### src/rtl/object_pkg.sv
// Object identifiers shared by the frame decoder blocks.
package object_pkg;

  typedef enum logic [1:0] {
    OBJ_MAP  = 2'd0,
    OBJ_BAR  = 2'd1,
    OBJ_CAR1 = 2'd2,
    OBJ_CAR2 = 2'd3
  } object_id_e;

endpackage

### src/rtl/sram_pkg.sv
// SRAM layout tables for the frame decoder objects and the lane side-channel record.
package sram_pkg;
  import object_pkg::*;

  localparam int N_OBJ  = 4;
  localparam int OBJ_W  = $bits(object_id_e);
  localparam int IDX_W  = 19;
  localparam int ADDR_W = 20;
  localparam int LANE_W = 2;
  localparam int RD_LAT = 2;

  // Indexed by object_id_e: MAP, BAR, CAR1, CAR2.
  localparam logic [ADDR_W-1:0] OBJ_BASE [N_OBJ] = '{20'h00000, 20'h12C00, 20'h14000, 20'h14400};
  localparam logic [IDX_W-1:0]  OBJ_SIZE [N_OBJ] = '{19'd307200, 19'd20480, 19'd1024, 19'd1024};
  localparam logic [LANE_W-1:0] OBJ_SHIFT[N_OBJ] = '{2'd2, 2'd2, 2'd0, 2'd0};

  typedef struct packed {
    logic [LANE_W-1:0] lane;
    logic [OBJ_W-1:0]  obj_id;
    logic              oob;
  } lane_info_t;

  // Low 'shift' bits set: selects the pixel lane inside a packed word.
  function automatic logic [LANE_W-1:0] lane_mask(input logic [LANE_W-1:0] shift);
    return ~({LANE_W{1'b1}} << shift);
  endfunction

endpackage

### src/rtl/sram_lane_delay.sv
// Fixed-latency, never-stalling, valid-tagged shift register for lane info.
module sram_lane_delay
  import sram_pkg::*;
#(
  parameter int DEPTH = 2
) (
  input  logic       i_clk,
  input  logic       i_rst_n,
  input  logic       i_push_i,
  input  lane_info_t i_info_i,
  output logic       o_valid_o,
  output lane_info_t o_info_o
);

  logic [DEPTH-1:0] valid_q;
  lane_info_t       info_q [DEPTH];

  // Empty slots carry zero info so the outputs read 0 whenever valid is low.
  always_ff @(posedge i_clk or negedge i_rst_n) begin
    if (!i_rst_n) begin
      valid_q <= '0;
      for (int i = 0; i < DEPTH; i++) info_q[i] <= '0;
    end else begin
      valid_q[0] <= i_push_i;
      info_q[0]  <= i_push_i ? i_info_i : '0;
      for (int i = 1; i < DEPTH; i++) begin
        valid_q[i] <= valid_q[i-1];
        info_q[i]  <= info_q[i-1];
      end
    end
  end

  assign o_valid_o = valid_q[DEPTH-1];
  assign o_info_o  = info_q[DEPTH-1];

endmodule

### src/rtl/sram_addr_gen.sv
// Maps (object id, pixel index) to an SRAM word address with backpressure,
// out-of-bounds flagging and a read-latency-aligned lane side channel.
module sram_addr_gen
  import sram_pkg::*;
#(
  parameter int RD_LAT = sram_pkg::RD_LAT
) (
  input  logic              i_clk,
  input  logic              i_rst_n,
  input  logic              i_req_valid,
  output logic              o_req_ready,
  input  logic [OBJ_W-1:0]  i_obj_id,
  input  logic [IDX_W-1:0]  i_pixel_index,
  output logic              o_sram_valid,
  input  logic              i_sram_ready,
  output logic [ADDR_W-1:0] o_sram_addr,
  output logic              o_sram_oob,
  output logic              o_lane_valid,
  output logic [LANE_W-1:0] o_lane,
  output logic [OBJ_W-1:0]  o_lane_obj_id,
  output logic              o_lane_oob,
  output logic [15:0]       o_oob_count
);

  // Handshakes: a transfer happens on a rising edge where valid and ready are
  // both high; valid never depends on ready, and an offered address holds
  // stable until it transfers.

  logic              id_valid;
  logic [LANE_W-1:0] shift;
  logic [ADDR_W-1:0] addr_d;
  logic [LANE_W-1:0] lane_d;
  logic              oob_d;

  always_comb begin
    id_valid = ({1'b0, i_obj_id} < (OBJ_W + 1)'(N_OBJ));
    shift    = '0;
    addr_d   = '0;
    lane_d   = '0;
    oob_d    = 1'b1;
    if (id_valid) begin
      shift  = OBJ_SHIFT[i_obj_id];
      oob_d  = (i_pixel_index >= OBJ_SIZE[i_obj_id]);
      addr_d = OBJ_BASE[i_obj_id];
      if (!oob_d) begin
        addr_d = OBJ_BASE[i_obj_id] + (ADDR_W'(i_pixel_index) >> shift);
        lane_d = i_pixel_index[LANE_W-1:0] & lane_mask(shift);
      end
    end
  end

  logic              sram_valid_q;
  logic [ADDR_W-1:0] sram_addr_q;
  lane_info_t        info_q;
  logic [15:0]       oob_cnt_q;
  logic              accept;
  logic              sram_hs;

  assign o_req_ready = !sram_valid_q | i_sram_ready;
  assign accept      = i_req_valid & o_req_ready;
  assign sram_hs     = sram_valid_q & i_sram_ready;

  always_ff @(posedge i_clk or negedge i_rst_n) begin
    if (!i_rst_n) begin
      sram_valid_q <= 1'b0;
      sram_addr_q  <= '0;
      info_q       <= '0;
    end else if (accept) begin
      sram_valid_q <= 1'b1;
      sram_addr_q  <= addr_d;
      info_q       <= '{lane: lane_d, obj_id: i_obj_id, oob: oob_d};
    end else if (i_sram_ready) begin
      sram_valid_q <= 1'b0;
    end
  end

  always_ff @(posedge i_clk or negedge i_rst_n) begin
    if (!i_rst_n) begin
      oob_cnt_q <= '0;
    end else if (sram_hs && info_q.oob && oob_cnt_q != 16'hFFFF) begin
      oob_cnt_q <= oob_cnt_q + 16'd1;
    end
  end

  lane_info_t lane_out;

  sram_lane_delay #(
    .DEPTH(RD_LAT)
  ) u_lane_delay (
    .i_clk    (i_clk),
    .i_rst_n  (i_rst_n),
    .i_push_i (sram_hs),
    .i_info_i (info_q),
    .o_valid_o(o_lane_valid),
    .o_info_o (lane_out)
  );

  assign o_sram_valid  = sram_valid_q;
  assign o_sram_addr   = sram_addr_q;
  assign o_sram_oob    = info_q.oob;
  assign o_lane        = lane_out.lane;
  assign o_lane_obj_id = lane_out.obj_id;
  assign o_lane_oob    = lane_out.oob;
  assign o_oob_count   = oob_cnt_q;

endmodule

### config.mk
export PLATFORM = ihp-sg13g2
export DESIGN_NAME = sram_addr_gen
export DESIGN_NICKNAME = d
export VERILOG_FILES = /design/src/rtl/object_pkg.sv /design/src/rtl/sram_pkg.sv /design/src/rtl/sram_lane_delay.sv /design/src/rtl/sram_addr_gen.sv
export SDC_FILE = /design/constraint.sdc
export NUM_CORES = 1
export LEC_CHECK = 0
export BUFFER_PORTS_ARGS = -buffer_cell sg13g2_buf_2
export CAP_MARGIN = 20
export CORE_MARGIN = 24
export CORE_UTILIZATION = 45
export CTS_BUF_LIST = sg13g2_buf_8
export DETAILED_ROUTE_END_ITERATION = 10
export GPL_TIMING_DRIVEN = 0
export PLACE_DENSITY = 0.68
export SKIP_CTS_REPAIR_TIMING = 1
export SYNTH_ARGS = -nofsm -noshare
export SYNTH_HDL_FRONTEND = slang
export SYNTH_HIERARCHICAL = 1
export SYNTH_SLANG_ARGS = --single-unit
### constraint.sdc
create_clock -name i_clk -period 2.36 [get_ports i_clk]
set_input_delay 0.118 -clock i_clk [delete_from_list [all_inputs] [get_ports i_clk]]
set_output_delay 0.118 -clock i_clk [all_outputs]
set_load 0.01 [all_outputs]
* Yosys cells after proc, flatten, opt, wreduce, memory -nomap -nowiden *
Cells that the tools add are included.

operators by class
  add/subtract/negate cells = 2
  bitwise logic cells = 6
  reductions and logical operators = 4
  multiplexer cells = 14
  magnitude comparators = 2
  shifts and indexed selects = 2
  equal/unequal tests = 1

operators with widths
  kind                                                               number
  20-bit 2-to-1 mux                                                  3
  20-bit binary-select mux with 2-bit select                         1
  19-bit binary-select mux with 2-bit select                         1
  19-bit 2-to-1 mux                                                  2
  20-bit adder                                                       1
  19-bit by 2-bit right shift with 20-bit output                     1
  19-bit greater-or-equal comparator                                 1
  16-bit by 1-bit adder with 16-bit output, second input constant    1
  16-bit inequality test, second input constant                      1
  2-bit 2-to-1 mux                                                   3
  5-bit 2-to-1 mux                                                   1
  2-bit binary-select mux with 2-bit select                          1
  3-bit greater-or-equal comparator, second input constant           1
  2-bit NOT with 3-bit output                                        1
  1-bit AND                                                          2
  2-bit AND                                                          1
  1-bit logical AND                                                  2
  1-bit 2-to-1 mux                                                   2
  2-bit NOT                                                          1
  2-bit nonzero test                                                 1
  2-bit by 2-bit << shifter with 2-bit output, first input constant  1
  1-bit zero test                                                    1
  1-bit bitwise OR                                                   1

word-level totals
  register bits after elaboration = 54
  bits of input ports = 25
  output and inout port bits = 45
  word-level logic and storage cells = 44

* Longest topological paths before layout *
Gate-level depths: netlist of the first run.

  word-level depth = 8
  gate-level depth with buffers = 8
  mapped depth without buffers = 6

* Hierarchy *
The synthesis of the first run kept the hierarchy.

modules (own cells, without submodules)
  module           area each (µm²)  sequential area each (µm²)  times used  cells each
  sram_addr_gen    3897.2           1910.6                      1           240
  sram_lane_delay  669.5            587.9                       1           22

* Worst setup path after synthesis of the first run *
No wires, ideal clock.

  path kind = flip-flop to flip-flop
  from = register oob_cnt_q[0] (netlist: o_oob_count[0])
  to = register oob_cnt_q[10] (netlist: o_oob_count[10])
  required time = 2.237 ns
  library setup time = 0.123 ns
  stages on the path, launching flop included = 7
  arrival = 1.097 ns
  buffers on the path = 0
  setup slack = 1.140 ns
  clock period less this slack = 1.220 ns
  cells stage by stage = dfrbpq_1 > and4_1 > and3_1 > and3_2 > and2_2 > nand4_1 > xnor2_1

between the ends
  word-level cells in the longest chain between the ends = 2
  elaborated cells between the ends (all ways) = 3
  classes of those cells = add/sub: 1; eq/ne: 1; reduce/logical: 1

RTL lines
  item                                                                                              line                 text
  start: declaration                                                                                sram_addr_gen.sv:55  logic [15:0] oob_cnt_q;
  start signal: assignment                                                                          sram_addr_gen.sv:81  oob_cnt_q <= oob_cnt_q + 16'd1;
  parallel branches: the longest is 2 deep, another holds 16-bit by 1-bit adder with 16-bit output  -

Parallel ways; which one is timed is not known.
A chain may end at the register's enable or synchronous reset.

* Worst setup path in the final report of the first run *
  from = input i_obj_id[0]
  to = register sram_addr_q[12] (netlist: o_sram_addr[12])

between the ends
  word-level cells in the longest chain between the ends = 7
  elaborated cells between the ends (all ways) = 14
  classes of those cells = add/sub: 1; order compare: 1; shift: 1; mux: 10; bitwise: 1

RTL lines
  item                                                 line                 text
  start: declaration                                   sram_addr_gen.sv:12  input logic [OBJ_W-1:0] i_obj_id,
  2-bit NOT with 3-bit output (implied by the code) *  -
  2-bit binary-select mux with 2-bit select            sram_addr_gen.sv:42  shift = OBJ_SHIFT[i_obj_id];
  2-bit 2-to-1 mux (implied by the code) (2 in a row)  sram_addr_gen.sv:42
  19-bit by 2-bit right shift with 20-bit output       sram_addr_gen.sv:46  addr_d = OBJ_BASE[i_obj_id] + (ADDR_W'(i_pixel_index) >> shift);
  20-bit adder                                         sram_addr_gen.sv:46
  20-bit 2-to-1 mux *                                  sram_addr_gen.sv:45  if (!oob_d) begin
  end signal: assignment                               sram_addr_gen.sv:70  sram_addr_q <= addr_d;
  end: declaration                                     sram_addr_gen.sv:53  logic [ADDR_W-1:0] sram_addr_q;

Every way passes the cells marked *; elsewhere a longest branch is shown, timed or not. The select of a mux whose other input is x is not followed.

==> summary.txt, run 1 <==
OUTCOME
----------------------------------------------------------------------------------------
Outcome ................................................................... finished, final reports clean

CELLS AND AREA
----------------------------------------------------------------------------------------
Total of fill cells in the finished design ................................          546
Final net count ...........................................................          384
Antenna Cells .............................................................            0
Fraction of the core area covered by cells at the end of the flow .........        56.3%
Area overhead of the layout relative to synthesis .........................        21.5%
Fraction of layout instances using a drive strength above 1 ...............        22.1%
Number of standard cells in the final layout excluding fillers ............          362

TIMING
----------------------------------------------------------------------------------------
Setup repair after global routing missed its margin .......................        false
Max-slew violation total from the final report ............................            0
Total count of hold-check failures in the final report ....................            0
Shortest period the worst path allows .....................................      1.46 ns
Fmax achieved .............................................................    0.683 GHz
Max-fanout violation count ................................................            0
Relative slew slack .......................................................        90.2%
Share of the cycle needed by the critical path after routing ..............        62.0%
Worst hold slack after final layout .......................................     0.116 ns
Final count of negative-setup-slack endpoints .............................            0
Setup Total Neg Slack .....................................................         0 ns
Setup Skew ................................................................   0.00338 ns
Transition time at the pin with the least slew margin .....................     0.245 ns

GRT
----------------------------------------------------------------------------------------
First-pass GRT wire length ................................................     14400 um
Pin count of the biggest net entering global routing ......................            9
Gr ovfl total .............................................................            0
GR Util All Layers ........................................................        5.89%
Antenna violations before repair ..........................................            0
Via count of the first global-routing pass ................................         2136

CLOCKING
----------------------------------------------------------------------------------------
Buffer depth of the longest clock path ....................................            2
Total CTS buffers .........................................................            9
Clock tree from TritonCTS .................................................        built
Count of clock tree sinks .................................................           51
Insertion delay of the later-clocked pin in the worst-skew pair ...........      0.17 ns
CTS H-Tree Depth ..........................................................            3
Clock Root Buffer ......................................................... sg13g2_buf_8
Register clock-pin slew on the reported worst setup and hold paths ........      0.03 ns

POWER
----------------------------------------------------------------------------------------
Leakage power total .......................................................       302 nW
Maximum vdd ir drop .......................................................      3.14 mV
Power density over cell area ..............................................  375 mW/mm^2

SYNTHESIS
----------------------------------------------------------------------------------------
Synthesized area .......................................................... 0.00457 mm^2
Distinct cells, synth .....................................................           30
Number of cells produced by synthesis .....................................          262
Average size of a mapped cell .............................................    17.4 um^2
Fraction of the yosys area taken by sequential cells ......................        54.7%
Leading register cell type out of synthesis ............................... sg13g2_dfrbpq_1
Number of flip-flops and latches in the synthesized netlist ...............           51
Synthesis warning total ...................................................            4

WORST SETUP PATH
----------------------------------------------------------------------------------------
Arrival time at the worst endpoint ........................................      1.52 ns
End of the critical path .................................................. o_sram_addr[12]
Worst r2r path cells ......................................................            6
Critical path start-end classification .................................... primary input to flip-flop
Peak fanout along the critical path .......................................            8
R2R Setup Slk .............................................................      1.06 ns
Setup crit start kind ..................................................... primary input
Setup crit start ..........................................................  i_obj_id[0]
Worst R2R Start ........................................................... o_oob_count[0]
Required @ worst endpoint .................................................      2.42 ns
Endpoint of the worst register-to-register path ........................... o_oob_count[10]
Endpoint type of the worst setup path .....................................    flip-flop

FLOORPLAN
----------------------------------------------------------------------------------------
Die Outline Area ..........................................................  0.0221 mm^2
Placeable core region ..................................................... 0.00986 mm^2
Die Wd ....................................................................       149 um
Effective utilization at floorplan ........................................        46.3%
Cell Rows .................................................................           26
Count of boundary I/O pins ................................................           70
Num tapcells ..............................................................            0
Vert. Die Dim .............................................................       149 um

PLACE
----------------------------------------------------------------------------------------
Placed Instances ..........................................................          348
Global placement routability congestion ...................................        0.527
DPL Wire Length ...........................................................      7440 um
Number of buffers inserted by port buffering ..............................           64

ROUTE
----------------------------------------------------------------------------------------
Per-cell routed wire length ...............................................      25.3 um
Number of DRC violations after detailed-routing iteration 0 ...............          158
Via count .................................................................         2097
Detail Route Antenna Nets .................................................            0
Post-route DRC violation count ............................................            0
Final WL ..................................................................      9160 um
Number of search-and-repair iterations in the first detailed-routing pass .            4
Via-per-instance ratio ....................................................         5.79

HOLD PATH
----------------------------------------------------------------------------------------
Startpoint of the tightest hold check path ................................  i_req_valid
Class of the worst hold path .............................................. primary input to flip-flop

RUN
----------------------------------------------------------------------------------------
Max cap viols .............................................................            0

-- worst min path at each step --
stage	end	slack, ns	cells after the start
detailed placement	u_lane_delay/o_info_o[0]	0.18	0
global route	o_sram_valid	0.11	2
floorplan	u_lane_delay/o_info_o[0]	0.18	0
finish	o_sram_valid	0.12	2
global placement	u_lane_delay/o_info_o[3]	0.18	0
CTS	o_sram_valid	0.11	2
-- power by group --
part           switching (mW)  internal [mW]  total, mW
Clock                   0.205          0.287      0.492
Combinational           0.129          0.123      0.252
Sequential             0.0454           1.29       1.34
-- cell usage in the layout, fill, tap and decap left out --
master           synthesis  routed
sg13g2_nor4_2            1       1
sg13g2_and2_2            1       1
sg13g2_nor2b_1          13      13
sg13g2_and4_1            1       1
sg13g2_a22oi_1           4       4
sg13g2_inv_1             6      11
sg13g2_a21oi_1          20      20
sg13g2_xnor2_1          13      13
sg13g2_buf_2             0      64
sg13g2_or2_1             3       3
sg13g2_buf_1            18      38
sg13g2_dfrbpq_1         51      51
sg13g2_and3_2            1       1
sg13g2_o21ai_1          17      17
sg13g2_nand2b_1         11      11
sg13g2_mux2_1            2       2
sg13g2_and3_1            1       1
sg13g2_nor2_1           15      15
sg13g2_tielo             1       3
sg13g2_buf_8             3      12
sg13g2_a221oi_1          1       1
sg13g2_nand3_1           9       9
sg13g2_nor3_2            1       1
sg13g2_or4_1             1       1
sg13g2_nand2_1          17      17
sg13g2_xor2_1            4       4
sg13g2_nand4_1           5       5
sg13g2_a21o_1           14      14
sg13g2_nor4_1            1       1
sg13g2_nor3_1           15      15
sg13g2_and2_1           12      12
-- synthesized netlist by cell type, drive strengths merged, types with 2 or more instances --
library cell | number | area, um^2
buf | 21 | 201
a21o | 14 | 178
nor2b | 13 | 118
nand2 | 17 | 123
and2 | 13 | 120
or2 | 3 | 27.2
nor4 | 2 | 32.7
xor2 | 4 | 58.1
xnor2 | 13 | 189
and3 | 2 | 25.4
a22oi | 4 | 43.4
nor3 | 16 | 152
mux2 | 2 | 36.3
a21oi | 20 | 181
dfrbpq | 51 | 2500
nand2b | 11 | 99.8
nand3 | 9 | 81.6
inv | 6 | 32.7
o21ai | 17 | 154
nand4 | 5 | 54.4
nor2 | 15 | 109
-- kinds of logic (layout without fill, tap and decap cells) --
kind of cell,Yosys count,in the layout,synth area share (%)
xor+xnor,17,17,5.40
mux,2,2,0.795
flops,51,51,54.7
compound gates,56,56,12.5
simple gates,108,108,21.3
buf+inv,27,125,5.13
other cells,1,3,0.159
-- layout make-up --
cell class	count	area, um^2	area share (%)
buffer	21	201	3.63
clock buffer	9	212	3.83
clock inverter	5	27.2	0.491
inverter	6	32.7	0.589
multi-input combinational	183	1830	32.9
sequential	51	2500	45.0
tie	3	21.8	0.393
timing repair buffer	84	726	13.1
-- through the flow --
| step | cell area (um^2) | total power, mW | setup WS [ns] |
|---|---|---|---|
| 2_1_floorplan | 4580 | 1.47 | 1.14 |
| 3_3_place_gp | 5160 | 1.59 | 1.08 |
| 3_5_place_dp | 5310 | 1.60 | 0.713 |
| 4_1_cts | 5550 | 2.10 | 0.895 |
| 5_1_grt | 5550 | 2.16 | 0.720 |
| 6_report | 5550 | 2.08 | 0.896 |
-- state kept, by name, indices dropped and copies added, names as in the netlist --
signal	flops
info_q	4
o_oob_count	16
o_sram_addr	17
o_sram_oob	1
o_sram_valid	1
u_lane_delay/info_q	5
u_lane_delay/o_info_o	5
u_lane_delay/valid_q	2
-- layer usage --
layer	wire length [um]	GRT usage, %	vias to the layer above
Metal5	0	0	-
Metal4	164	0	0
Metal1	-	-	1125
Metal3	4040	8.97	37
Metal2	4950	15.4	935
-- critical path, cell delays in order --
cell,delay [ns]
sg13g2_buf_8,0.06
sg13g2_buf_1,0.15
sg13g2_inv_1,0.15
sg13g2_nor2_1,0.08
sg13g2_nor4_2,0.20
sg13g2_nor3_2,0.09
sg13g2_buf_1,0.17
sg13g2_buf_8,0.12
sg13g2_buf_1,0.14
sg13g2_nor3_1,0.15
sg13g2_a21o_1,0.10
(Power assumes the default switching activity.)
==> run 2, diff against run 1 <==
- clock period: 2.36 -> 1.4 ns (I/O delays scaled with it)
==> run 2 against run 1 <==
Against the previous run: critical path depth fell by 5; core utilization rose by 0.18 points; clock skew barely moved; register-to-register slack got worse by 0.94 ns; total power rose by 69%; critical endpoint is now o_oob_count[10]; flip-flop and latch count did not move; sequential power rose by 68%; sequential share of layout area fell by 0.11 points.
==> summary.txt, run 2 (synthesis results as in run 1) <==
OUTCOME
----------------------------------------------------------------------------------------
Outcome ................................................................... finished, final reports clean

CELLS AND AREA
----------------------------------------------------------------------------------------
Antenna Cells .............................................................            0   unchanged
Number of standard cells in the final layout excluding fillers ............          362   unchanged
Fraction of the core area covered by cells at the end of the flow .........        56.4%   +0.18 points
Commonest non-fill, non-tap cell in the layout ............................ sg13g2_buf_2
Most used cells in the layout excluding fill and tap cells ................ sg13g2_buf_2, sg13g2_dfrbpq_1, sg13g2_buf_1
Fraction of layout instances using a drive strength above 1 ...............        23.8%   +1.7 points
Total of fill cells in the finished design ................................          547   +0.18%
Final net count ...........................................................          384   unchanged
Area overhead of the layout relative to synthesis .........................        21.9%
Flip-flop count of the largest register after layout ......................           17   unchanged

CLOCKING
----------------------------------------------------------------------------------------
Clock Root Buffer ......................................................... sg13g2_buf_8
Count of clock tree sinks .................................................           51   unchanged
Clock tree from TritonCTS .................................................        built
Total CTS buffers .........................................................            9   unchanged
Buffer depth of the longest clock path ....................................            2   unchanged
Register clock-pin slew on the reported worst setup and hold paths ........      0.03 ns   about the same
CTS H-Tree Depth ..........................................................            3   unchanged
Insertion delay of the later-clocked pin in the worst-skew pair ...........      0.17 ns   about the same

POWER
----------------------------------------------------------------------------------------
Total power consumption of the routed design ..............................      3.51 mW   +69%
Power density over cell area ..............................................  631 mW/mm^2   +68%
Maximum vdd ir drop .......................................................      5.30 mV   +69%
Leakage power total .......................................................       300 nW   -0.52%

ROUTE
----------------------------------------------------------------------------------------
Wire length the detailed router placed on Metal2 ..........................      4940 um   -0.30%
Post-route DRC violation count ............................................            0   unchanged
Final WL ..................................................................      9170 um   about the same
Via-per-instance ratio ....................................................         5.79   about the same
Detail Route Antenna Nets .................................................            0   unchanged
Metal3 WL .................................................................      4050 um   +0.20%
Number of search-and-repair iterations in the first detailed-routing pass .            4   unchanged
Wire length on Metal4 .....................................................       180 um   +9.8%
Per-cell routed wire length ...............................................      25.3 um   about the same
Via count .................................................................         2095   -0.095%
Number of DRC violations after detailed-routing iteration 0 ...............          160   +1.3%

WORST SETUP PATH
----------------------------------------------------------------------------------------
Arrival time at the worst endpoint ........................................      1.33 ns   -0.19 ns
Worst r2r path cells ......................................................            6   unchanged
Endpoint type of the worst setup path .....................................    flip-flop
Required @ worst endpoint .................................................      1.46 ns   -0.96 ns
Peak fanout along the critical path .......................................            5   -3
Setup crit start kind .....................................................    flip-flop
Critical path start-end classification .................................... flip-flop to flip-flop

TIMING
----------------------------------------------------------------------------------------
Setup Skew ................................................................   0.00323 ns   -0.000156 ns
Max-fanout violation count ................................................            0   unchanged
Final count of negative-setup-slack endpoints .............................            0   unchanged
Max-slew violation total from the final report ............................            0   unchanged
Total count of hold-check failures in the final report ....................            0   unchanged
Share of the cycle needed by the critical path after routing ..............        91.2%
Setup Total Neg Slack .....................................................         0 ns   unchanged
Fmax achieved .............................................................    0.783 GHz
Fin worst setup slack .....................................................     0.124 ns   -0.772 ns
Shortest period the worst path allows .....................................      1.28 ns
Setup repair after global routing missed its margin .......................        false
Relative slew slack .......................................................        90.3%   about the same
Transition time at the pin with the least slew margin .....................     0.244 ns   -0.00103 ns

FLOORPLAN
----------------------------------------------------------------------------------------
Num tapcells ..............................................................            0   unchanged
Die Wd ....................................................................       149 um   unchanged
Die Outline Area ..........................................................  0.0221 mm^2   unchanged
Effective utilization at floorplan ........................................        46.3%   unchanged
Cell Rows .................................................................           26   unchanged
Count of boundary I/O pins ................................................           70   unchanged
Placeable core region ..................................................... 0.00986 mm^2   unchanged
Vert. Die Dim .............................................................       149 um   unchanged

RUN
----------------------------------------------------------------------------------------
Max cap viols .............................................................            0   unchanged

GRT
----------------------------------------------------------------------------------------
Gr ovfl total .............................................................            0   unchanged
Antenna violations before repair ..........................................            0   unchanged
Pin count of the biggest net entering global routing ......................            9   unchanged
Via count of the first global-routing pass ................................         2136   unchanged
GR Util All Layers ........................................................        5.89%   unchanged
First-pass GRT wire length ................................................     14400 um   unchanged

PLACE
----------------------------------------------------------------------------------------
Setup WS pre-CTS ..........................................................    -0.199 ns   -0.912 ns
Global placement routability congestion ...................................        0.527   unchanged
DPL Wire Length ...........................................................      7440 um   unchanged
Number of buffers inserted by port buffering ..............................           64   unchanged
Placed Instances ..........................................................          348   unchanged

HOLD PATH
----------------------------------------------------------------------------------------
Number of cells traversed by the worst hold path ..........................            2   unchanged
Class of the worst hold path .............................................. primary input to flip-flop

[run 2: power by group]
part / internal [mW] / switching, mW
Sequential: 2.18 / 0.0768
Combinational: 0.209 / 0.217
Clock: 0.483 / 0.346
[run 2: metrics by stage]
step                cell area [um^2]  hold slack, ns
finish                          5560          0.0675
global route                    5560          0.0573
CTS                             5550          0.0609
detailed placement              5310           0.184
global placement                5160           0.184
floorplan                       4580           0.167
[run 2: worst paths after layout]
kind / from / end / slack [ns]
min in group asynchronous: i_rst_n / o_sram_addr[9] / 0.27
worst min-delay path: i_req_valid / o_sram_valid / 0.07
worst max-delay path: o_oob_count[1] / o_oob_count[10] / 0.12
max in group asynchronous: i_rst_n / o_oob_count[10] / 0.61
worst max register to register: o_oob_count[1] / o_oob_count[10] / 0.12
worst min register to register: u_lane_delay/info_q[8] / u_lane_delay/o_info_o[3] / 0.19
[run 2: layout make-up]
class	count	area [um^2]	share of cell area (%)
plain buffers	21	201	3.62
clock buffers	9	212	3.81
clock inverters	5	27.2	0.489
inverters	6	34.5	0.619
multi-input cells	183	1840	33.0
flip-flops and latches	51	2500	44.9
tie cells	3	21.8	0.391
repair buffers	84	729	13.1
[run 2: per-layer routing]
metal | global-route usage (%) | part of all wire [%]
Metal2 | 15.4 | 54
Metal3 | 8.97 | 44
Metal4 | 0 | 2.0
Metal5 | 0 | 0
[run 2: critical path, stage by stage, from the launching register on]
cell,delay (ns)
sg13g2_dfrbpq_1,0.22
sg13g2_and4_1,0.20
sg13g2_and3_1,0.16
sg13g2_and3_2,0.17
sg13g2_and2_2,0.15
sg13g2_nand4_1,0.14
sg13g2_xnor2_1,0.11
